This design was run with a modified .lib file in place of the original IHP SG13G2 PDK's. Gate delays, capacitances and power were changed (see the excerpt below), so these are not the results of the original IHP SG13G2. The PDK's .lef, .gds and wire RC files are unchanged.

$ cat src/rtl/lif_injector_if.sv
// ---------------------------------------------------------------------------
// lif_injector_if
//
// Purpose: bundles the byte-producer handshake and the lane-side outputs of
// the LIF pulse injector into one interface.
//
// Signals:
//   tx_data     [7:0]  byte to inject (producer -> injector)
//   tx_valid           producer offers tx_data (producer -> injector)
//   tx_ready           injector can accept a byte this cycle (injector -> producer)
//   gap_cycles  [2:0]  quiet-cycle count G, latched with the byte (producer -> injector)
//   lane        [3:0]  registered pulse pattern for the edge-cell neighbour input
//   busy               frame in progress (inverse of tx_ready)
//   done               single-cycle pulse in the first idle cycle after a frame
//
// Modports:
//   master - producer side (drives tx_data/tx_valid/gap_cycles)
//   slave  - injector side (drives tx_ready/lane/busy/done)
// ---------------------------------------------------------------------------
interface lif_injector_if;
    logic [7:0] tx_data;
    logic       tx_valid;
    logic       tx_ready;
    logic [2:0] gap_cycles;
    logic [3:0] lane;
    logic       busy;
    logic       done;

    modport master (
        output tx_data,
        output tx_valid,
        output gap_cycles,
        input  tx_ready,
        input  lane,
        input  busy,
        input  done
    );

    modport slave (
        input  tx_data,
        input  tx_valid,
        input  gap_cycles,
        output tx_ready,
        output lane,
        output busy,
        output done
    );
endinterface

$ cat src/rtl/lif_injector.sv
// ---------------------------------------------------------------------------
// lif_injector
//
// Purpose: serialises one byte into a frame of 4-bit pulse symbols on a lane
// that feeds an edge cell's neighbour input. A frame is START, data bits 0..7
// (LSB first), an optional PARITY symbol, and STOP. Every symbol is driven for
// one cycle and followed by G+1 quiet (4'b0000) cycles, where G is the
// gap_cycles value latched when the byte is accepted.
//
// Ports:
//   clk    - rising-edge clock for all state
//   rst_n  - synchronous, active-low reset; aborts any frame without a done
//   bus    - lif_injector_if.slave
//              tx_data/tx_valid/tx_ready : byte handshake (accept when both high)
//              gap_cycles                : G, latched on the accept edge
//              lane                      : registered symbol output
//              busy                      : frame in progress
//              done                      : one-cycle pulse after a frame ends
//
// Build option:
//   LIF_INJ_PARITY_EN - when defined, a PARITY symbol (bit one if the XOR of
//                       the data bits is 1, else bit zero) follows bit 7,
//                       giving 11 symbols per frame instead of 10.
// ---------------------------------------------------------------------------
module lif_injector (
    input  logic          clk,
    input  logic          rst_n,
    lif_injector_if.slave bus
);

    localparam int DATA_W = 8;

`ifdef LIF_INJ_PARITY_EN
    localparam int NUM_SYM = DATA_W + 3;
`else
    localparam int NUM_SYM = DATA_W + 2;
`endif

    localparam logic [3:0] LAST_SYM = 4'(NUM_SYM - 1);

    localparam logic [3:0] SYM_START = 4'b1010;
    localparam logic [3:0] SYM_ONE   = 4'b0100;
    localparam logic [3:0] SYM_ZERO  = 4'b0001;
    localparam logic [3:0] SYM_STOP  = 4'b0101;
    localparam logic [3:0] SYM_QUIET = 4'b0000;

    typedef enum logic [1:0] {
        IDLE  = 2'd0,
        SYM   = 2'd1,
        QUIET = 2'd2
    } state_t;

    state_t              state;
    state_t              state_next;
    logic [3:0]          sym_idx;
    logic [3:0]          sym_idx_next;
    logic [2:0]          quiet_cnt;
    logic [2:0]          quiet_cnt_next;
    logic [DATA_W-1:0]   data_reg;
    logic [DATA_W-1:0]   data_next;
    logic [2:0]          gap_reg;
    logic [2:0]          gap_next;
    logic [3:0]          lane_reg;
    logic [3:0]          lane_next;
    logic                done_reg;
    logic                done_next;

    // Symbol index 0 is START, 1..8 are data bits 0..7, then PARITY (if
    // built in), and the last index is STOP.
    function automatic logic [3:0] sym_code(input logic [3:0]        idx,
                                            input logic [DATA_W-1:0] data);
        logic [3:0] code;
        logic [2:0] bit_sel;
        code    = SYM_STOP;
        bit_sel = 3'(idx - 4'd1);
        if (idx == 4'd0) begin
            code = SYM_START;
        end else if (idx <= 4'(DATA_W)) begin
            code = data[bit_sel] ? SYM_ONE : SYM_ZERO;
        end
`ifdef LIF_INJ_PARITY_EN
        else if (idx == 4'(DATA_W + 1)) begin
            code = (^data) ? SYM_ONE : SYM_ZERO;
        end
`endif
        return code;
    endfunction

    // Next-state and next-output logic. lane is computed for the state being
    // entered so the registered lane lines up with the registered state:
    // START appears in the first cycle after the accept edge.
    always_comb begin
        state_next     = state;
        sym_idx_next   = sym_idx;
        quiet_cnt_next = quiet_cnt;
        data_next      = data_reg;
        gap_next       = gap_reg;
        lane_next      = SYM_QUIET;
        done_next      = 1'b0;

        case (state)
            IDLE: begin
                if (bus.tx_valid) begin
                    data_next      = bus.tx_data;
                    gap_next       = bus.gap_cycles;
                    sym_idx_next   = 4'd0;
                    quiet_cnt_next = 3'd0;
                    lane_next      = SYM_START;
                    state_next     = SYM;
                end
            end

            SYM: begin
                quiet_cnt_next = 3'd0;
                state_next     = QUIET;
            end

            QUIET: begin
                // quiet_cnt runs 0..G, giving G+1 quiet cycles per symbol.
                if (quiet_cnt == gap_reg) begin
                    if (sym_idx == LAST_SYM) begin
                        done_next  = 1'b1;
                        state_next = IDLE;
                    end else begin
                        sym_idx_next = sym_idx + 4'd1;
                        lane_next    = sym_code(sym_idx + 4'd1, data_reg);
                        state_next   = SYM;
                    end
                end else begin
                    quiet_cnt_next = quiet_cnt + 3'd1;
                end
            end

            default: begin
                state_next = IDLE;
            end
        endcase

        // The index never moves past STOP, even if the state is disturbed.
        if (sym_idx_next > LAST_SYM) begin
            sym_idx_next = LAST_SYM;
        end
    end

    // State and output registers. Reset clears everything, including the
    // latched byte, so an aborted frame leaves no trace.
    always_ff @(posedge clk) begin
        if (!rst_n) begin
            state     <= IDLE;
            sym_idx   <= 4'd0;
            quiet_cnt <= 3'd0;
            data_reg  <= '0;
            gap_reg   <= 3'd0;
            lane_reg  <= SYM_QUIET;
            done_reg  <= 1'b0;
        end else begin
            state     <= state_next;
            sym_idx   <= sym_idx_next;
            quiet_cnt <= quiet_cnt_next;
            data_reg  <= data_next;
            gap_reg   <= gap_next;
            lane_reg  <= lane_next;
            done_reg  <= done_next;
        end
    end

    assign bus.tx_ready = (state == IDLE);
    assign bus.busy     = (state != IDLE);
    assign bus.lane     = lane_reg;
    assign bus.done     = done_reg;

endmodule

$ cat src/flat_wrapper.sv
// flat-port wrapper written by rule: the top's interface ports become plain ports
module lif_injector_flat 
  (clk, rst_n, bus_tx_data, bus_tx_valid, bus_gap_cycles, bus_tx_ready, bus_lane, bus_busy, bus_done);
  lif_injector_if bus_i ();
  input  logic clk;
  input  logic rst_n;
  input wire logic [$bits(bus_i.tx_data)-1:0] bus_tx_data;
  input wire logic [$bits(bus_i.tx_valid)-1:0] bus_tx_valid;
  input wire logic [$bits(bus_i.gap_cycles)-1:0] bus_gap_cycles;
  output wire logic [$bits(bus_i.tx_ready)-1:0] bus_tx_ready;
  output wire logic [$bits(bus_i.lane)-1:0] bus_lane;
  output wire logic [$bits(bus_i.busy)-1:0] bus_busy;
  output wire logic [$bits(bus_i.done)-1:0] bus_done;
  assign bus_i.tx_data = bus_tx_data;
  assign bus_i.tx_valid = bus_tx_valid;
  assign bus_i.gap_cycles = bus_gap_cycles;
  assign bus_tx_ready = bus_i.tx_ready;
  assign bus_lane = bus_i.lane;
  assign bus_busy = bus_i.busy;
  assign bus_done = bus_i.done;
  lif_injector u_core (.clk(clk), .rst_n(rst_n), .bus(bus_i));
endmodule
$ cat config.mk
export PLATFORM = ihp-sg13g2
export DESIGN_NAME = lif_injector_flat
export DESIGN_NICKNAME = d
export VERILOG_FILES = /design/src/rtl/lif_injector_if.sv /design/src/rtl/lif_injector.sv /design/src/flat_wrapper.sv
export SDC_FILE = /design/constraint.sdc
export NUM_CORES = 1
export LEC_CHECK = 0
export BUFFER_PORTS_ARGS = -buffer_cell sg13g2_buf_4
export CORE_MARGIN = 30
export CORE_UTILIZATION = 33
export CTS_CLUSTER_SIZE = 6
export DETAILED_ROUTE_END_ITERATION = 12
export LIB_FILES = /design/modified/sg13g2_stdcell_typ_1p20V_25C.lib
export PLACE_DENSITY = 0.5
export SYNTH_ARGS = -nofsm -noshare
export SYNTH_HDL_FRONTEND = slang
export SYNTH_SLANG_ARGS = --single-unit
$ cat constraint.sdc
create_clock -name clk -period 2.3 [get_ports clk]
set_input_delay 0.115 -clock clk [delete_from_list [all_inputs] [get_ports clk]]
set_output_delay 0.115 -clock clk [all_outputs]
set_load 0.01 [all_outputs]
$ cat ihp-sg13g2_excerpts/config.mk
# From ihp-sg13g2/config.mk (excerpt)
# The design's config.mk overrides what is set with ?=.
export DONT_USE_CELLS += \
sg13g2_lgcp_1 \
sg13g2_sighold \
sg13g2_slgcp_1 \
sg13g2_dfrbp_2
export IO_PLACER_V ?= Metal2
export IO_PLACER_H ?= Metal3
export CORE_MARGIN ?= 17.5
export PLACE_DENSITY ?= 0.65
export MIN_ROUTING_LAYER    ?= Metal2
export MAX_ROUTING_LAYER    ?= Metal5
$ cat ihp-sg13g2_excerpts/tech.lef
# From ihp-sg13g2/lef/sg13g2_tech.lef (excerpt)
LAYER Metal2
  TYPE ROUTING ;
  DIRECTION VERTICAL ;
  PITCH 0.48 ;
  WIDTH 0.20 ;
END Metal2
LAYER Metal3
  TYPE ROUTING ;
  DIRECTION HORIZONTAL ;
  PITCH 0.42 ;
  WIDTH 0.20 ;
END Metal3
LAYER Metal4
  TYPE ROUTING ;
  DIRECTION VERTICAL ;
  PITCH 0.48 ;
  WIDTH 0.20 ;
END Metal4
LAYER Metal5
  TYPE ROUTING ;
  DIRECTION HORIZONTAL ;
  PITCH 0.42 ;
  WIDTH 0.20 ;
END Metal5
# From ihp-sg13g2/lef/sg13g2_stdcell.lef (excerpt)
SITE CoreSite
  CLASS CORE ;
  SIZE 0.48 BY 3.78 ;
END CoreSite
$ cat ihp-sg13g2_excerpts/setRC.tcl
# From ihp-sg13g2/setRC.tcl (excerpt)
# Resistance in kohm and capacitance in pF, per um of wire. Final timing uses extracted values instead.
set_layer_rc -layer Metal2 -resistance 2.53519E-03 -capacitance 1.69121E-04
set_layer_rc -layer Metal3 -resistance 1.54329E-03 -capacitance 1.82832E-04
set_layer_rc -layer Metal4 -resistance 6.31424E-04 -capacitance 1.66454E-04
set_layer_rc -layer Metal5 -resistance 6.84051E-04 -capacitance 8.57431E-05
set_wire_rc -signal -resistance 2.07259E-03 -capacitance 1.73072E-04
set_wire_rc -clock -resistance 2.48603E-03 -capacitance 1.44812E-04
$ cat ihp-sg13g2_excerpts/modified/cells.lib
/* Modified .lib (not the original IHP SG13G2 values) */
/* An excerpt, not the whole library; the values are the modified ones that the flow read. It holds,
   for a selection of cell families, the type with the most instances after synthesis (run 1). It
   also covers part of the worst setup path after layout (run 1). Some of that path's arcs have
   their delay table, with only the index points near the path's slews and loads. Where several
   tables fit an arc's edges, the slowest sets its delay; tables that set no delay on this path are
   left out. Further tables are examples, with their first few index points only. Everything else is
   left out. */
/* /design/modified/sg13g2_stdcell_typ_1p20V_25C.lib (modified) */
library (sg13g2_stdcell_typ_1p20V_25C) {
  delay_model : table_lookup;
  capacitive_load_unit (1,pf);
  leakage_power_unit : "1pW";
  time_unit : "1ns";
  voltage_unit : "1V";
  nom_voltage : 1.2;
  power_lut_template (POWER_7x7ds1) {
    variable_1 : input_transition_time;
    variable_2 : total_output_net_capacitance;
  }
  lu_table_template (TIMING_DELAY_7x7ds1) {
    variable_1 : input_net_transition;
    variable_2 : total_output_net_capacitance;
  }
  power_lut_template (passive_POWER_7x1ds1) {
    variable_1 : input_transition_time;
  }
  cell (sg13g2_a21oi_1) {
    area : 9.072;
    cell_leakage_power : 149.965;
    pin (Y) {
      direction : "output";
      function : "!((A1*A2)+B1)";
      internal_power () {
        related_pin : "B1";
        rise_power (POWER_7x7ds1) {
          index_1 ("0.0186, 0.0966, 0.174");
          index_2 ("0.001, 0.0234");
          values ( \
            "0.00171973, 0.00206285", \
            "0.00167415, 0.00187201", \
            "0.00179224, 0.00181331" \
          );
        }
      }
    }
    pin (A1) {
      direction : "input";
      capacitance : 0.0037674;
      rise_capacitance : 0.0037324;
      fall_capacitance : 0.0038024;
    }
    pin (A2) {
      direction : "input";
      capacitance : 0.00381186;
      rise_capacitance : 0.00386977;
      fall_capacitance : 0.00375395;
    }
    pin (B1) {
      direction : "input";
      capacitance : 0.00359786;
      rise_capacitance : 0.003686;
      fall_capacitance : 0.00350974;
    }
  }
  cell (sg13g2_a221oi_1) {
    area : 14.5152;
    pin (Y) {
      direction : "output";
      function : "!((A1*A2)+(B1*B2)+C1)";
      timing () {
        related_pin : "B2";
        timing_sense : negative_unate;
        timing_type : combinational;
        when : "(A1 * !A2 * B1 * !C1)";
        cell_rise (TIMING_DELAY_7x7ds1) {
          index_1 ("0.0186, 0.0966");
          index_2 ("0.001, 0.0234, 0.039");
          values ( \
            "0.171738, 0.49104, 0.710645", \
            "0.218027, 0.540144, 0.760282" \
          );
        }
      }
    }
    pin (A1) {
      direction : "input";
      capacitance : 0.00370819;
      rise_capacitance : 0.00367656;
      fall_capacitance : 0.00373981;
    }
    pin (A2) {
      direction : "input";
      capacitance : 0.00375309;
      rise_capacitance : 0.00381345;
      fall_capacitance : 0.00369274;
    }
    pin (B1) {
      direction : "input";
      capacitance : 0.00365566;
      rise_capacitance : 0.00364526;
      fall_capacitance : 0.00366606;
    }
    pin (B2) {
      direction : "input";
      capacitance : 0.00377574;
      rise_capacitance : 0.00385656;
      fall_capacitance : 0.00369493;
    }
    pin (C1) {
      direction : "input";
      capacitance : 0.00356988;
      rise_capacitance : 0.00366671;
      fall_capacitance : 0.00347304;
    }
  }
  cell (sg13g2_and4_1) {
    area : 14.5152;
    cell_leakage_power : 159.504;
    pin (X) {
      direction : "output";
      function : "(A*B*C*D)";
      timing () {
        related_pin : "A";
        timing_sense : positive_unate;
        timing_type : combinational;
        cell_rise (TIMING_DELAY_7x7ds1) {
          index_1 ("0.0186, 0.0966");
          index_2 ("0.001, 0.0234");
          values ( \
            "0.112645, 0.194683", \
            "0.142421, 0.225139" \
          );
        }
      }
    }
    pin (A) {
      direction : "input";
      capacitance : 0.00239347;
      rise_capacitance : 0.00237996;
      fall_capacitance : 0.00240697;
    }
    pin (B) {
      direction : "input";
      capacitance : 0.00252075;
      rise_capacitance : 0.00255556;
      fall_capacitance : 0.00248592;
    }
    pin (C) {
      direction : "input";
      capacitance : 0.0025161;
      rise_capacitance : 0.00256032;
      fall_capacitance : 0.00247188;
    }
    pin (D) {
      direction : "input";
      capacitance : 0.00252414;
      rise_capacitance : 0.00257789;
      fall_capacitance : 0.00247038;
    }
  }
  cell (sg13g2_buf_1) {
    area : 7.2576;
    cell_leakage_power : 146.722;
    pin (X) {
      direction : "output";
      function : "A";
      timing () {
        related_pin : "A";
        timing_sense : positive_unate;
        timing_type : combinational;
        cell_rise (TIMING_DELAY_7x7ds1) {
          index_1 ("0.0186, 0.0966, 0.174");
          index_2 ("0.001, 0.0234");
          values ( \
            "0.0472159, 0.109549", \
            "0.0788256, 0.141767", \
            "0.0985986, 0.16224" \
          );
        }
      }
    }
    pin (A) {
      direction : "input";
      capacitance : 0.00305558;
      rise_capacitance : 0.00309519;
      fall_capacitance : 0.00301597;
    }
  }
  cell (sg13g2_dfrbpq_1) {
    area : 48.9888;
    cell_leakage_power : 587.093;
    pin (Q) {
      direction : "output";
      function : "IQ";
      timing () {
        related_pin : "CLK";
        timing_sense : non_unate;
        timing_type : rising_edge;
        cell_rise (TIMING_DELAY_7x7ds1) {
          index_1 ("0.0186, 0.0966");
          index_2 ("0.001, 0.0234, 0.039, 0.0648");
          values ( \
            "0.214147, 0.303532, 0.362875, 0.461337", \
            "0.26562, 0.355792, 0.415294, 0.513265" \
          );
        }
      }
    }
    pin (CLK) {
      direction : "input";
      capacitance : 0.00365598;
      rise_capacitance : 0.00391954;
      fall_capacitance : 0.00334848;
      internal_power () {
        rise_power (passive_POWER_7x1ds1) {
          index_1 ("0.0186, 0.0966");
          values ( \
            "0.00961072, 0.00927463" \
          );
        }
      }
    }
    pin (D) {
      direction : "input";
      capacitance : 0.0018739;
      rise_capacitance : 0.00186058;
      fall_capacitance : 0.00188723;
    }
    pin (RESET_B) {
      direction : "input";
      capacitance : 0.00671439;
      rise_capacitance : 0.0067275;
      fall_capacitance : 0.00670346;
    }
    ff (IQ,IQN) {
      clear : "RESET_B'";
      clocked_on : "CLK";
      next_state : "D";
    }
  }
  cell (sg13g2_inv_1) {
    area : 5.4432;
    cell_leakage_power : 61.1131;
    pin (Y) {
      direction : "output";
      function : "!(A)";
      timing () {
        related_pin : "A";
        timing_sense : negative_unate;
        timing_type : combinational;
        cell_rise (TIMING_DELAY_7x7ds1) {
          index_1 ("0.0186, 0.0966, 0.174");
          index_2 ("0.001, 0.0234");
          values ( \
            "0.020976, 0.0865948", \
            "0.0406301, 0.129927", \
            "0.0504485, 0.164251" \
          );
        }
      }
    }
    pin (A) {
      direction : "input";
      capacitance : 0.00312552;
      rise_capacitance : 0.00318193;
      fall_capacitance : 0.00306912;
    }
  }
  cell (sg13g2_mux2_1) {
    area : 18.144;
    cell_leakage_power : 406.459;
    pin (X) {
      direction : "output";
      function : "(!S*A0)+(S*A1)";
    }
    pin (A0) {
      direction : "input";
      capacitance : 0.00269713;
      rise_capacitance : 0.00273832;
      fall_capacitance : 0.00265594;
    }
    pin (A1) {
      direction : "input";
      capacitance : 0.00279807;
      rise_capacitance : 0.00283909;
      fall_capacitance : 0.00275705;
    }
    pin (S) {
      direction : "input";
      capacitance : 0.0048988;
      rise_capacitance : 0.00494369;
      fall_capacitance : 0.00485391;
    }
  }
  cell (sg13g2_mux2_2) {
    area : 19.9584;
    pin (X) {
      direction : "output";
      function : "(!S*A0)+(S*A1)";
      timing () {
        related_pin : "S";
        timing_sense : negative_unate;
        timing_type : combinational;
        when : "(A0 * !A1)";
        cell_fall (TIMING_DELAY_7x7ds1) {
          index_1 ("0.3294, 0.6408");
          index_2 ("0.001, 0.0468");
          values ( \
            "0.286961, 0.378933", \
            "0.339288, 0.431086" \
          );
        }
      }
    }
    pin (A0) {
      direction : "input";
      capacitance : 0.00268892;
      rise_capacitance : 0.0027272;
      fall_capacitance : 0.00265062;
    }
    pin (A1) {
      direction : "input";
      capacitance : 0.00278901;
      rise_capacitance : 0.00282743;
      fall_capacitance : 0.00275059;
    }
    pin (S) {
      direction : "input";
      capacitance : 0.00489091;
      rise_capacitance : 0.00493594;
      fall_capacitance : 0.00484588;
    }
  }
  cell (sg13g2_nand3_1) {
    area : 9.072;
    cell_leakage_power : 140.368;
    pin (Y) {
      direction : "output";
      function : "!(A*B*C)";
      timing () {
        related_pin : "A";
        timing_sense : negative_unate;
        timing_type : combinational;
        cell_rise (TIMING_DELAY_7x7ds1) {
          index_1 ("0.0186, 0.0966, 0.174");
          index_2 ("0.001, 0.0234");
          values ( \
            "0.0235691, 0.0822362", \
            "0.0453507, 0.121779", \
            "0.0561591, 0.153201" \
          );
        }
      }
      internal_power () {
        related_pin : "C";
        rise_power (POWER_7x7ds1) {
          index_1 ("0.0186, 0.0966, 0.174");
          index_2 ("0.001, 0.0234, 0.039");
          values ( \
            "0.00216538, 0.00217636, 0.00213988", \
            "0.00196991, 0.00207812, 0.00207278", \
            "0.00202505, 0.00202619, 0.00205546" \
          );
        }
      }
    }
    pin (A) {
      direction : "input";
      capacitance : 0.00325414;
      rise_capacitance : 0.00329479;
      fall_capacitance : 0.00321349;
    }
    pin (B) {
      direction : "input";
      capacitance : 0.00340072;
      rise_capacitance : 0.00351985;
      fall_capacitance : 0.0032816;
    }
    pin (C) {
      direction : "input";
      capacitance : 0.00336646;
      rise_capacitance : 0.00350328;
      fall_capacitance : 0.00322964;
    }
  }
  cell (sg13g2_nor2_1) {
    area : 7.2576;
    cell_leakage_power : 71.3142;
    pin (Y) {
      direction : "output";
      function : "!(A+B)";
    }
    pin (A) {
      direction : "input";
      capacitance : 0.00301027;
      rise_capacitance : 0.00298206;
      fall_capacitance : 0.00303849;
    }
    pin (B) {
      direction : "input";
      capacitance : 0.00288987;
      rise_capacitance : 0.00296284;
      fall_capacitance : 0.00281689;
    }
  }
  cell (sg13g2_nor4_2) {
    area : 21.7728;
    pin (Y) {
      direction : "output";
      function : "!(A+B+C+D)";
      timing () {
        related_pin : "A";
        timing_sense : negative_unate;
        timing_type : combinational;
        cell_rise (TIMING_DELAY_7x7ds1) {
          index_1 ("0.174, 0.3294, 0.6408");
          index_2 ("0.001, 0.0468");
          values ( \
            "0.168645, 0.474819", \
            "0.193531, 0.512571", \
            "0.22246, 0.576016" \
          );
        }
      }
    }
    pin (A) {
      direction : "input";
      capacitance : 0.00570129;
      rise_capacitance : 0.00563543;
      fall_capacitance : 0.00576715;
    }
    pin (B) {
      direction : "input";
      capacitance : 0.00565999;
      rise_capacitance : 0.00564281;
      fall_capacitance : 0.00567715;
    }
    pin (C) {
      direction : "input";
      capacitance : 0.00561534;
      rise_capacitance : 0.00564315;
      fall_capacitance : 0.00558753;
    }
    pin (D) {
      direction : "input";
      capacitance : 0.00547863;
      rise_capacitance : 0.00566149;
      fall_capacitance : 0.00529577;
    }
  }
  cell (sg13g2_o21ai_1) {
    area : 9.072;
    cell_leakage_power : 151.968;
    pin (Y) {
      direction : "output";
      function : "!((A1+A2)*B1)";
      timing () {
        related_pin : "A1";
        timing_sense : negative_unate;
        timing_type : combinational;
        cell_rise (TIMING_DELAY_7x7ds1) {
          index_1 ("0.0186, 0.0966, 0.174");
          index_2 ("0.001, 0.0234, 0.039");
          values ( \
            "0.0888992, 0.297424, 0.440209", \
            "0.126813, 0.340523, 0.483684", \
            "0.151466, 0.377407, 0.521093" \
          );
        }
      }
    }
    pin (A1) {
      direction : "input";
      capacitance : 0.00441673;
      rise_capacitance : 0.00453808;
      fall_capacitance : 0.00429539;
    }
    pin (A2) {
      direction : "input";
      capacitance : 0.00437619;
      rise_capacitance : 0.00462108;
      fall_capacitance : 0.00413129;
    }
    pin (B1) {
      direction : "input";
      capacitance : 0.00420462;
      rise_capacitance : 0.0043225;
      fall_capacitance : 0.00408673;
    }
  }
  cell (sg13g2_or2_1) {
    area : 9.072;
    cell_leakage_power : 152.81;
    pin (X) {
      direction : "output";
      function : "(A+B)";
      timing () {
        related_pin : "A";
        timing_sense : positive_unate;
        timing_type : combinational;
        cell_rise (TIMING_DELAY_7x7ds1) {
          index_1 ("0.0186, 0.0966, 0.174");
          index_2 ("0.001, 0.0234");
          values ( \
            "0.0715857, 0.155373", \
            "0.118784, 0.203236", \
            "0.149221, 0.234777" \
          );
        }
      }
    }
    pin (A) {
      direction : "input";
      capacitance : 0.00333281;
      rise_capacitance : 0.00332006;
      fall_capacitance : 0.00334556;
    }
    pin (B) {
      direction : "input";
      capacitance : 0.00310111;
      rise_capacitance : 0.0031711;
      fall_capacitance : 0.00303111;
    }
  }
  cell (sg13g2_tiehi) {
    area : 7.2576;
    cell_leakage_power : 47.0335;
    pin (L_HI) {
      direction : "output";
      function : "1";
    }
  }
  cell (sg13g2_xor2_1) {
    area : 14.5152;
    cell_leakage_power : 151.55;
    pin (X) {
      direction : "output";
      function : "(A^B)";
      timing () {
        related_pin : "A";
        timing_sense : non_unate;
        timing_type : combinational;
        cell_fall (TIMING_DELAY_7x7ds1) {
          index_1 ("0.0966, 0.174, 0.3294");
          index_2 ("0.001, 0.0234");
          values ( \
            "0.117287, 0.282178", \
            "0.147725, 0.33387", \
            "0.190078, 0.419206" \
          );
        }
      }
    }
    pin (A) {
      direction : "input";
      capacitance : 0.00787102;
      rise_capacitance : 0.0079647;
      fall_capacitance : 0.00777733;
    }
    pin (B) {
      direction : "input";
      capacitance : 0.00703579;
      rise_capacitance : 0.00714697;
      fall_capacitance : 0.0069246;
    }
  }
}
# results with the modified .lib
After elaboration in Yosys (flattened, before gate mapping)
Index checks and enable logic that the tools add are counted.
{"block": "word_totals", "register_bits": 25, "word_cells": 53}
{"block": "classes", "add_sub_neg": 3, "magnitude_cmp": 3, "eq_ne": 7, "n_mux": 22, "bitwise_logic": 1, "n_reduce_logical": 9}
{"cell": "$mux W4", "count": 9}
{"cell": "$pmux W4 S2", "count": 2}
{"cell": "$mux W3", "count": 3}
{"cell": "$pmux W3 S3", "count": 1}
{"cell": "$pmux W2 S3", "count": 1}
{"cell": "$reduce_and A3 Y1", "count": 2}
{"cell": "$add A4 B1 Y4 const B", "count": 1}
{"cell": "$eq A4 B4 Y1 const B", "count": 1}
{"cell": "$gt A4 B4 Y1 const B", "count": 1}
{"cell": "$le A4 B4 Y1 const B", "count": 1}
{"cell": "$logic_not A4 Y1", "count": 1}
{"cell": "$lt A3 B4 Y1 const B", "count": 1}
{"cell": "$mux W2", "count": 2}
{"cell": "$ne A2 B2 Y1 const B", "count": 2}
{"cell": "$reduce_and A2 Y1", "count": 2}
{"cell": "$add A3 B1 Y3 const B", "count": 1}
{"cell": "$bmux W1 S3", "count": 1}
{"cell": "$eq A3 B3 Y1", "count": 1}
{"cell": "$mux W1", "count": 3}
{"cell": "$reduce_bool A3 Y1", "count": 1}
{"cell": "$sub A3 B1 Y3 const B", "count": 1}
{"cell": "$eq A2 B1 Y1 const B", "count": 1}
{"cell": "$eq A2 B2 Y1 const B", "count": 1}
{"cell": "$logic_not A2 Y1", "count": 1}
{"cell": "4 further kinds", "count": 4}

Longest topological paths before layout
Gate-level depths: netlist (run 1).
{"block": "depth", "depth_word": 10, "mapped_depth": 6, "mapped_depth_nobuf": 5}

Worst setup path before layout (run 1)
Ideal clock, no wire load.
{"block": "synth_timing", "kind": "register to register", "start": "reg u_core.quiet_cnt[1]", "end": "reg u_core.sym_idx[0]", "setup_time_ns": 0.218, "arrival_time_ns": 1.323, "slack_ns": 0.758, "stages_incl_launch_ff": 5, "path_buffers": 0, "path_cell_list": "dfrbpq_1 > xor2_1 > nor4_2 > mux2_2 > a221oi_1"}
{"block": "synth_via", "elab_chain_len": 5}
{"element": "start, declared", "line": "lif_injector.sv:57", "text": "logic [2:0] quiet_cnt;"}
{"element": "start signal, assigned", "line": "lif_injector.sv:159", "text": "quiet_cnt <= quiet_cnt_next;"}
{"element": "$eq A3 B3 Y1 *", "line": "lif_injector.sv:120", "text": "if (quiet_cnt == gap_reg) begin"}
{"element": "$mux W4 *", "line": "lif_injector.sv:120"}
{"element": "$pmux W4 S2 *", "line": "lif_injector.sv:101", "text": "case (state)"}
{"element": "$gt A4 B4 Y1", "line": "lif_injector.sv:140", "text": "if (sym_idx_next > LAST_SYM) begin"}
{"element": "$mux W4 *", "line": "lif_injector.sv:140"}
{"element": "end signal, assigned", "line": "lif_injector.sv:158", "text": "sym_idx <= sym_idx_next;"}
{"element": "end, declared", "line": "lif_injector.sv:55", "text": "logic [3:0] sym_idx;"}
Mark *: on every way between the ends. The rest lies on a longest branch, timed or not.
A chain may end at the register's enable or synchronous reset.

Final worst setup path (run 1)
Ends and elaborated chain as after synthesis.

The excerpt's cells in the synthesized netlist (run 1)
{"lib_cell": "dfrbpq_1", "count": 24, "total_area_um2": 1175.7}
{"lib_cell": "a21oi_1", "count": 19, "total_area_um2": 172.4}
{"lib_cell": "nand3_1", "count": 17, "total_area_um2": 154.2}
{"lib_cell": "inv_1", "count": 11, "total_area_um2": 59.9}
{"lib_cell": "nor2_1", "count": 10, "total_area_um2": 72.6}
{"lib_cell": "o21ai_1", "count": 6, "total_area_um2": 54.4}
{"lib_cell": "buf_1", "count": 5, "total_area_um2": 36.3}
{"lib_cell": "mux2_1", "count": 4, "total_area_um2": 72.6}
{"lib_cell": "xor2_1", "count": 3, "total_area_um2": 43.5}
{"lib_cell": "nor4_2", "count": 2, "total_area_um2": 43.5}
{"lib_cell": "or2_1", "count": 2, "total_area_um2": 18.1}
{"lib_cell": "mux2_2", "count": 1, "total_area_um2": 20.0}
{"lib_cell": "a221oi_1", "count": 1, "total_area_um2": 14.5}
{"lib_cell": "and4_1", "count": 1, "total_area_um2": 14.5}
{"lib_cell": "tiehi", "count": 1, "total_area_um2": 7.3}
{"lib_cell": "types not in the excerpt (15)", "count": 35, "total_area_um2": 391.9}
{"lib_cell": "all cells", "count": 142, "total_area_um2": 2351.4}

Slew, load and delay along the final worst setup path (run 1)
With extracted wires. A load is pins plus wire; the timer also models wire resistance, so a delay can differ from the table's value at that load.
{"block": "layout_path_start", "kind": "register to register", "launch_clk_at_ns": 0.1914}
{"lib_cell": "dfrbpq_1", "arc": "CLK to Q", "edges": "rise to rise", "wire_delay_in_ns": 0.0000, "input_transition_ns": 0.0461, "fanout": 4, "load_pF": 0.0246, "arc_delay_ns": 0.3261}
{"lib_cell": "xor2_1", "arc": "A to X", "edges": "rise to fall", "wire_delay_in_ns": 0.0003, "input_transition_ns": 0.1446, "fanout": 3, "load_pF": 0.0212, "arc_delay_ns": 0.2964}
{"lib_cell": "nor4_2", "arc": "A to Y", "edges": "fall to rise", "wire_delay_in_ns": 0.0003, "input_transition_ns": 0.2370, "fanout": 6, "load_pF": 0.0288, "arc_delay_ns": 0.3675}
{"lib_cell": "mux2_2", "arc": "S to X", "edges": "rise to fall", "wire_delay_in_ns": 0.0000, "input_transition_ns": 0.3327, "fanout": 1, "load_pF": 0.0049, "arc_delay_ns": 0.2954}
{"lib_cell": "a221oi_1", "arc": "B2 to Y", "edges": "fall to rise", "wire_delay_in_ns": 0.0000, "input_transition_ns": 0.0471, "fanout": 1, "load_pF": 0.0035, "arc_delay_ns": 0.2241}
{"block": "layout_capture", "arrival_time_ns": 1.7017, "required_ns": 2.2694, "slack_ns": 0.5677}

# results with the modified .lib
==> metrics.cfg, run 1 <==
[status]
status = finished clean

[yosys]
synthCells = 142
post_synth.cell_area_avg_sq_um = 16.6
synth.area.top_cells = dfrbpq_1 50%, a21oi_1 7.3%, nand3_1 6.6%
ys_types = 30
synth_seq_cells = 24
syn_area_sq_um = 2350
seq_area_frac_synth_pct = 50.0
yosysTopAreaCell = dfrbpq_1
ys_warn_count = 1
yosysTopAreaCellShare_pct = 50.0

[route]
drc = 0
viasPerCell = 5.56
routed_wl_um = 4270
vias = 1073
drtAntennaViolNets = 0
routedWlPerCell_um = 22.1
drtIter0Drc = 31
first_pass_iters = 4

[global_routing]
grt-ovfl-total = 0
grt_pass1_wl_um = 7180
track_usage_pct = 2.99
grt_max_degree = 9
grt_pass1_vias = 1172
antenna_found_initial = 0

[finish]
layout.nets = 209
final_cell_mix = 25 x buf_4, 24 x dfrbpq_1, 24 x tiehi
area_growth_pct = 23.5
largest_register_ff_count = 8
multi_input_area_sq_um = 1070
antenna_cells = 0
seq_area_sq_um = 1180
fill_cells = 446
drive_gt1_share_pct = 16.1
final_common_cell = buf_4

[worst_setup_path]
r2r_slack_ns = 0.57
path_max_fanout = 6
reg2reg_depth = 4
timing.rr.start = u_core.quiet_cnt[1]
critPathRequiredTime_ns = 2.27
startpoint_type = flip-flop
path_class = reg -> reg
arrival_ns = 1.70
endpoint_kind = flip-flop
rr_endpoint = u_core.sym_idx[0]

[die]
start_util_pct = 33.7
tapcell.inserted = 0
die_area_sq_um = 20900
die_w_um = 144
boundaryPins = 21
rows = 22
die_h_um = 144
core_area_sq_um = 6990

[sta]
setup_viol = 0
drv_fanout = 0
fin_crit_sh_pct = 75.3
max_slew_margin_pct = 86.7
grt_setup_unrepaired = false
setup_tns_ns = 0
tightestPinTransition_ns = 0.333
period_minus_slack_ns = 1.73
max_freq_mhz = 577
hold_violations = 0
maxSlewViolCount = 0
skew_ns = 0.00218

[hold_path]
hp-start = rst_n
whs_endpoint = u_core.state[1]
whs_path_depth = 2
hp-class = in -> reg

[flow_run]
maxCapViolations = 0

[clocking]
cts_resized = 0
cts_buffers = 5
clock-sinks = 24
clk_path_buf_depth = 2
cts-htree-levels = 2
cts_hold_buffers = 0
cts_tree = built
cts-root-buf = buf_4
insertion_delay_ns = 0.19
clkTransAtPathRegs_ns = 0.05
postCtsSetupBuffers = 0

[power]
leakagePower_nw = 229
power_mw = 0.821
vdd_drop_max_v = 0.00226
p_per_area_nw_per_um2 = 283

[placed_design]
dp_hpwl_um = 3470
port_buffers = 20
place.gp.congestion = 0.497

[how the worst max path moves through the flow]
| stage | depth (start not counted) | from | end |
|---|---|---|---|
| after CTS | 4 | u_core.quiet_cnt[1] | u_core.sym_idx[0] |
| after global placement | 4 | u_core.quiet_cnt[1] | u_core.sym_idx[0] |
| after detailed placement | 4 | u_core.quiet_cnt[1] | u_core.sym_idx[0] |
| after global routing | 4 | u_core.quiet_cnt[1] | u_core.sym_idx[0] |
| after floorplan | 4 | u_core.quiet_cnt[1] | u_core.sym_idx[0] |
| final | 4 | u_core.quiet_cnt[1] | u_core.sym_idx[0] |
[metrics by stage]
step | util, % | worst slack (ns) | hold slack (ns) | cells | cell area [sq um]
6_report | 41.6 | 0.568 | 0.109 | 193 | 2900
3_5_place_dp | 40.5 | 0.569 | 0.315 | 188 | 2830
2_1_floorplan | - | 0.758 | 0.212 | 165 | 2520
4_1_cts | 41.6 | 0.543 | 0.103 | 193 | 2900
5_1_grt | 41.6 | 0.416 | 0.105 | 193 | 2900
3_3_place_gp | 40.5 | 0.641 | 0.312 | 188 | 2830
[Yosys cell counts]
cell type,n
o21ai_1,6
nand2b_1,3
xnor2_1,1
xor2_1,3
and3_1,1
dfrbpq_1,24
mux4_1,2
and2_1,1
or2_1,2
nor4_2,2
mux2_2,1
nor2_1,10
nand3_1,17
or3_2,1
a221oi_1,1
nand3b_1,2
a21o_1,2
and4_1,1
nor3_2,1
nand2_1,16
mux2_1,4
a21oi_1,19
nor2b_1,1
nand4_1,1
tiehi,1
inv_1,11
nor3_1,1
a22oi_1,1
a21o_2,1
buf_1,5
[power by group]
part / total, mW / internal [mW] / switching (mW)
Sequential: 0.518 / 0.509 / 0.00847
Clock: 0.207 / 0.104 / 0.103
Combinational: 0.0968 / 0.0444 / 0.0523
[layout make-up]
cell class | instances | area share, %
Inverter | 11 | 2.06
Multi-Input combinational cell | 101 | 36.9
Clock buffer | 5 | 2.50
Timing Repair Buffer | 28 | 12.0
Tie cell | 24 | 6.00
Sequential cell | 24 | 40.5
[worst max-delay path: stages, from the launching register on]
cell and delay, ns:
dfrbpq_1 0.33, xor2_1 0.30, nor4_2 0.37, mux2_2 0.30, a221oi_1 0.22
[layer usage]
metal,track usage (%),wire length (um),vias up
Metal5,0,0,-
Metal4,0,28,0
Metal3,5.08,1930,10
Metal2,7.09,2310,472
Metal1,-,-,591
[cells by family after synthesis]
kind of cell / share of synthesized area, %
xor gates and xnor gates: 2.47
buffers and inverters: 4.09
other: 0.309
DFF: 50.0
AOI/OAI and AO/OA: 12.4
and+or+nand+nor: 23.5
muxes: 7.18
Power figures use the tool's default switching activity.
==> run 2, diff against run 1 <==
--- a/config.mk
+++ b/config.mk
@@ -11,7 +11,7 @@
 export CTS_CLUSTER_SIZE = 6
 export DETAILED_ROUTE_END_ITERATION = 12
 export LIB_FILES = /design/modified/sg13g2_stdcell_typ_1p20V_25C.lib
-export PLACE_DENSITY = 0.5
+export PLACE_DENSITY = 0.52
 export SYNTH_ARGS = -nofsm -noshare
 export SYNTH_HDL_FRONTEND = slang
 export SYNTH_SLANG_ARGS = --single-unit
==> constraint.sdc (replaced) <==
create_clock -name clk -period 1.4 [get_ports clk]
set_input_delay 0.07 -clock clk [delete_from_list [all_inputs] [get_ports clk]]
set_output_delay 0.07 -clock clk [all_outputs]
set_load 0.01 [all_outputs]
# results with the modified .lib
==> run 2 against run 1 <==
Effect of this change:
- the flow now finishes with violations (negative setup slack)
- combinational power rose by 110%
- first-iteration DRC count rose by 65%
- worst hold slack got worse by 0.045 ns
- worst setup slack got worse by 0.63 ns
- global-route usage rose by 0.12 points
- largest cell class unchanged
- largest power group unchanged
- highest routed layer unchanged
==> metrics.cfg, run 2 (synthesized netlist as in run 1, its figures left out) <==
[status]
status = finished, violations left
violations = negative setup slack

[sta]
hold_violations = 0
setup_viol = 3
whs_ns = 0.0644
fin_crit_sh_pct = 104
skew_ns = 0.00315
drv_fanout = 0
maxSlewViolCount = 0
tightestPinTransition_ns = 0.258
max_slew_margin_pct = 89.7
period_minus_slack_ns = 1.46
grt_setup_unrepaired = true
max_freq_mhz = 685
setup_slack_ns = -0.0599

[finish]
area_growth_pct = 33.4
layout.nets = 228
largest_register_ff_count = 8
drive_gt1_share_pct = 23.3
fin_area_sq_um = 3140
multi_input_area_sq_um = 1100
final_common_cell = buf_4
fin_util_pct = 44.9
antenna_cells = 0
fill_cells = 437
seq_area_sq_um = 1180
final_cell_mix = 26 x buf_4, 24 x tiehi, 20 x buf_1, 20 x dfrbpq_1, 17 x nand3_1

[die]
boundaryPins = 21
rows = 22
die_w_um = 144
start_util_pct = 33.7
core_area_sq_um = 6990
tapcell.inserted = 0
die_area_sq_um = 20900
die_h_um = 144

[global_routing]
track_usage_pct = 3.11
antenna_found_initial = 0
grt-ovfl-total = 0
grt_pass1_wl_um = 7420
grt_max_degree = 9
grt_pass1_vias = 1181

[worst_setup_path]
arrival_ns = 1.43
reg2reg_depth = 5
critPathTopFamily = flip-flops
r2r_slack_ns = -0.06
cp_cell_sequence = xor2_1, buf_2, nor4_2, mux2_2, a221oi_1
path_class = reg -> reg
rr_endpoint = u_core.sym_idx[0]
slowest_delay_ns = 0.28
cp_slowest_cell = dfrbpq_2
path_buf_inv = 1
startpoint_type = flip-flop
critPathRequiredTime_ns = 1.37
timing.rr.start = u_core.quiet_cnt[1]
endpoint_kind = flip-flop
path_max_fanout = 3

[route]
vias = 1192
viasPerCell = 5.54
drc = 0
drtIter0Drc = 51
routed_wl_um = 4790
drtAntennaViolNets = 0
routedWlPerCell_um = 22.3
first_pass_iters = 4

[placed_design]
place_ws_ns = -0.0691
place.gp.congestion = 0.496
place_area_sq_um = 2940
dp_hpwl_um = 3710
port_buffers = 20

[hold_path]
whs_endpoint = u_core.bus.done
whs_path_depth = 3
hp-start = rst_n
hp-class = in -> reg

[power]
p_per_area_nw_per_um2 = 458
vdd_drop_max_v = 0.00402
leakagePower_nw = 223

[clocking]
clock-sinks = 24
clkTransAtPathRegs_ns = 0.05
cts_tree = built
insertion_delay_ns = 0.19
cts-root-buf = buf_4
cts-htree-levels = 2
clk_path_buf_depth = 2
cts_buffers = 5

[flow_run]
maxCapViolations = 0

## run 2: changes by cell type in the layout (fill, tap and decap cells not counted), moves of 4 or more
cell,previous run,this run
a21oi_2,0,4
buf_1,8,20
a21oi_1,19,15
dfrbpq_1,24,20
dfrbpq_2,0,4
buf_2,0,8
## run 2: power by group
group / switching [mW] / internal (mW)
combinational: 0.101 / 0.102
sequential: 0.0121 / 0.837
clock: 0.183 / 0.202
## run 2: worst max path at each step
stage	to	from	slack, ns	cells past startpoint
final	u_core.sym_idx[0]	u_core.quiet_cnt[1]	-0.06	5
after global placement	u_core.quiet_cnt[0]	u_core.quiet_cnt[2]	0.01	5
after floorplan	u_core.sym_idx[0]	u_core.gap_reg[0]	-0.06	4
after detailed placement	u_core.sym_idx[0]	u_core.gap_reg[0]	-0.07	4
after CTS	u_core.sym_idx[0]	u_core.quiet_cnt[1]	-0.06	4
after global routing	u_core.sym_idx[0]	u_core.quiet_cnt[1]	-0.12	5
## run 2: final cells by class
class,count,area share [%]
clock buffer,8,3.01
inverter,11,1.91
multi-input combinational,101,35.1
sequential,24,37.7
tie,24,5.55
timing repair buffer,47,16.7
## run 2: timing repair
item | in CTS | in global routing
setup endpoints to repair | 6 | 11
resized for setup | 5 | 6
hold buffers | 0 | 0
setup buffers | 6 | 3
pin swaps | 6 | 10
## run 2: metal layers
metal / vias to the layer above / GRT usage (%) / routed length [um]
Metal5: - / 0 / 0
Metal1: 639 / - / -
Metal4: 0 / 0 / 132
Metal3: 33 / 5.13 / 2070
Metal2: 520 / 7.58 / 2590
## run 2: worst reg2reg max path: cells and delay by family, from the launching register on
kind,cells,stage delay [ns]
AO/OA/AOI/OAI,1,0.21
buffers and inverters,1,0.12
XOR/XNOR,1,0.18
flip-flops,1,0.28
multiplexers,1,0.26
AND/OR/NAND/NOR,1,0.18
## run 2: per-stage QoR
step	instances	power, mW	TNS [ns]
2_1_floorplan	165	0.950	-0.0607
3_3_place_gp	200	1.04	0
3_5_place_dp	200	1.05	-0.105
4_1_cts	213	1.44	-0.144
5_1_grt	215	1.49	-0.332
6_report	215	1.44	-0.0772
==> run 3, diff against run 2 <==
--- a/config.mk
+++ b/config.mk
@@ -11,7 +11,7 @@
 export CTS_CLUSTER_SIZE = 6
 export DETAILED_ROUTE_END_ITERATION = 12
 export LIB_FILES = /design/modified/sg13g2_stdcell_typ_1p20V_25C.lib
-export PLACE_DENSITY = 0.52
+export PLACE_DENSITY = 0.5
 export SYNTH_ARGS = -nofsm -noshare
 export SYNTH_HDL_FRONTEND = slang
 export SYNTH_SLANG_ARGS = --single-unit
==> constraint.sdc (replaced) <==
create_clock -name clk -period 1.7 [get_ports clk]
set_input_delay 0.085 -clock clk [delete_from_list [all_inputs] [get_ports clk]]
set_output_delay 0.085 -clock clk [all_outputs]
set_load 0.01 [all_outputs]
# results with the modified .lib
==> run 3 against run 2 <==
Effect of this change:
- largest cell class unchanged
- critical endpoint unchanged
- first-iteration DRC count is 39% lower
- maximum frequency decreased by 11%
- final area fell by 6.7%
- worst setup slack improved by 0.12 ns
- power down 22%
- clock power decreased by 26%
- the flow now finishes without violations
- flip-flop and latch count is the same
- critical path type unchanged
- worst hold slack gained 0.011 ns
- non-clock buffer count is 16 lower
- routed wire length fell by 5.9%
- highest routed layer unchanged
==> metrics.cfg, run 3 (synthesized netlist as in run 1, its figures left out) <==
[hold_path]
hp-start = rst_n
hp-class = in -> reg
whs_endpoint = u_core.state[1]
whs_path_depth = 2

[clocking]
clk_path_buf_depth = 2
cts-htree-levels = 2
clock-sinks = 24
cts_buffers = 5
insertion_delay_ns = 0.19
cts_tree = built
cts-root-buf = buf_4
postCtsSetupBuffers = 0
cts_hold_buffers = 0
clkTransAtPathRegs_ns = 0.05
cts_resized = 0

[worst_setup_path]
endpoint_kind = flip-flop
path_max_fanout = 4
cp_cell_sequence = xor2_1, nor4_2, mux2_2, a221oi_1
path_class = reg -> reg
timing.rr.start = u_core.quiet_cnt[0]
startpoint_type = flip-flop
slowest_delay_ns = 0.31
r2r_slack_ns = 0.06
cp_slowest_cell = dfrbpq_1
rr_endpoint = u_core.sym_idx[0]
reg2reg_depth = 4
arrival_ns = 1.60
critPathRequiredTime_ns = 1.66

[sta]
hold_violations = 0
max_slew_margin_pct = 87.6
maxSlewViolCount = 0
period_minus_slack_ns = 1.64
tightestPinTransition_ns = 0.311
max_freq_mhz = 609
drv_fanout = 0
setup_viol = 0
grt_setup_unrepaired = false
fin_crit_sh_pct = 96.5
skew_ns = 0.00292
setup_tns_ns = 0

[status]
status = finished clean

[route]
routedWlPerCell_um = 23.0
routed_wl_um = 4510
drtAntennaViolNets = 0
drc = 0
wl_metal3_um = 2090
viasPerCell = 5.58
first_pass_iters = 4
vias = 1093
wl_metal2_um = 2350
dr_wl_metal4_um = 71
drtIter0Drc = 31

[finish]
largest_register_ff_count = 8
fin_util_pct = 41.9
drive_gt1_share_pct = 16.8
multi_input_area_sq_um = 1070
final_cell_mix = 25 x buf_4, 24 x dfrbpq_1, 24 x tiehi
final_cells = 196
fill_cells = 441
antenna_cells = 0
layout.nets = 212
final_common_cell = buf_4
fin_area_sq_um = 2930
seq_area_sq_um = 1180
area_growth_pct = 24.5

[power]
p_per_area_nw_per_um2 = 383
leakagePower_nw = 229
vdd_drop_max_v = 0.00243
power_mw = 1.12

[placed_design]
place.gp.congestion = 0.493
place_area_sq_um = 2850
dp_hpwl_um = 3550
dp.cells = 190
port_buffers = 20

[global_routing]
grt-ovfl-total = 0
track_usage_pct = 3.08
grt_pass1_wl_um = 7280
antenna_found_initial = 0
grt_pass1_vias = 1162
grt_max_degree = 9

[die]
boundaryPins = 21
die_w_um = 144
start_util_pct = 33.7
core_area_sq_um = 6990
tapcell.inserted = 0
die_h_um = 144
die_area_sq_um = 20900
rows = 22

[flow_run]
maxCapViolations = 0

[run 3: cell types whose count changed in the layout (fill, tap and decap cells not counted)]
cell      previous run  this run
buf_2                8         2
a21oi_2              4         0
a21oi_1             15        19
buf_1               20         9
buf_8                1         0
dfrbpq_1            20        24
buf_4               26        25
nor3_1               0         1
nor3_2               2         1
dfrbpq_2             4         0
[run 3: how the worst max path moves through the flow]
| stage | start | end | slack, ns | cells after the start |
|---|---|---|---|---|
| after floorplan | u_core.quiet_cnt[1] | u_core.sym_idx[0] | 0.16 | 4 |
| after global placement | u_core.quiet_cnt[1] | u_core.sym_idx[0] | 0.15 | 4 |
| after detailed placement | u_core.quiet_cnt[1] | u_core.sym_idx[0] | 0.07 | 4 |
| after CTS | u_core.quiet_cnt[1] | u_core.sym_idx[0] | 0.04 | 4 |
| after global routing | u_core.quiet_cnt[1] | u_core.sym_idx[0] | 0.02 | 4 |
| final | u_core.quiet_cnt[0] | u_core.sym_idx[0] | 0.06 | 4 |
[run 3: power by group]
| group | total [mW] | internal, mW | switching (mW) |
|---|---|---|---|
| sequential | 0.701 | 0.689 | 0.0120 |
| clock | 0.285 | 0.141 | 0.144 |
| combinational | 0.137 | 0.0637 | 0.0735 |
[run 3: layout make-up]
type / instances / area share, %
Sequential cell: 24 / 40.1
Clock buffer: 5 / 2.48
Tie cell: 24 / 5.95
Inverter: 11 / 2.04
Multi-Input combinational cell: 101 / 36.6
Timing Repair Buffer: 31 / 12.8
[run 3: metrics by stage]
step	setup slack [ns]	hold WS, ns
after floorplan	0.158	0.182
after global placement	0.154	0.282
after detailed placement	0.0718	0.283
after CTS	0.0433	0.0650
after global routing	0.0193	0.0639
final	0.0588	0.0757
[run 3: routing by layer]
metal	vias up	GRT usage [%]	part of all wire (%)
Metal4	0	0.0637	1.6
Metal1	598	-	-
Metal3	15	5.13	46
Metal5	-	0	0
Metal2	480	7.37	52
[run 3: worst max-delay path: cells and delay by family, from the launching register on]
family	cells	cell delay, ns
AOI/OAI and AO/OA	1	0.25
muxes	1	0.28
and+or+nand+nor	1	0.31
DFF	1	0.31
xor gates and xnor gates	1	0.27
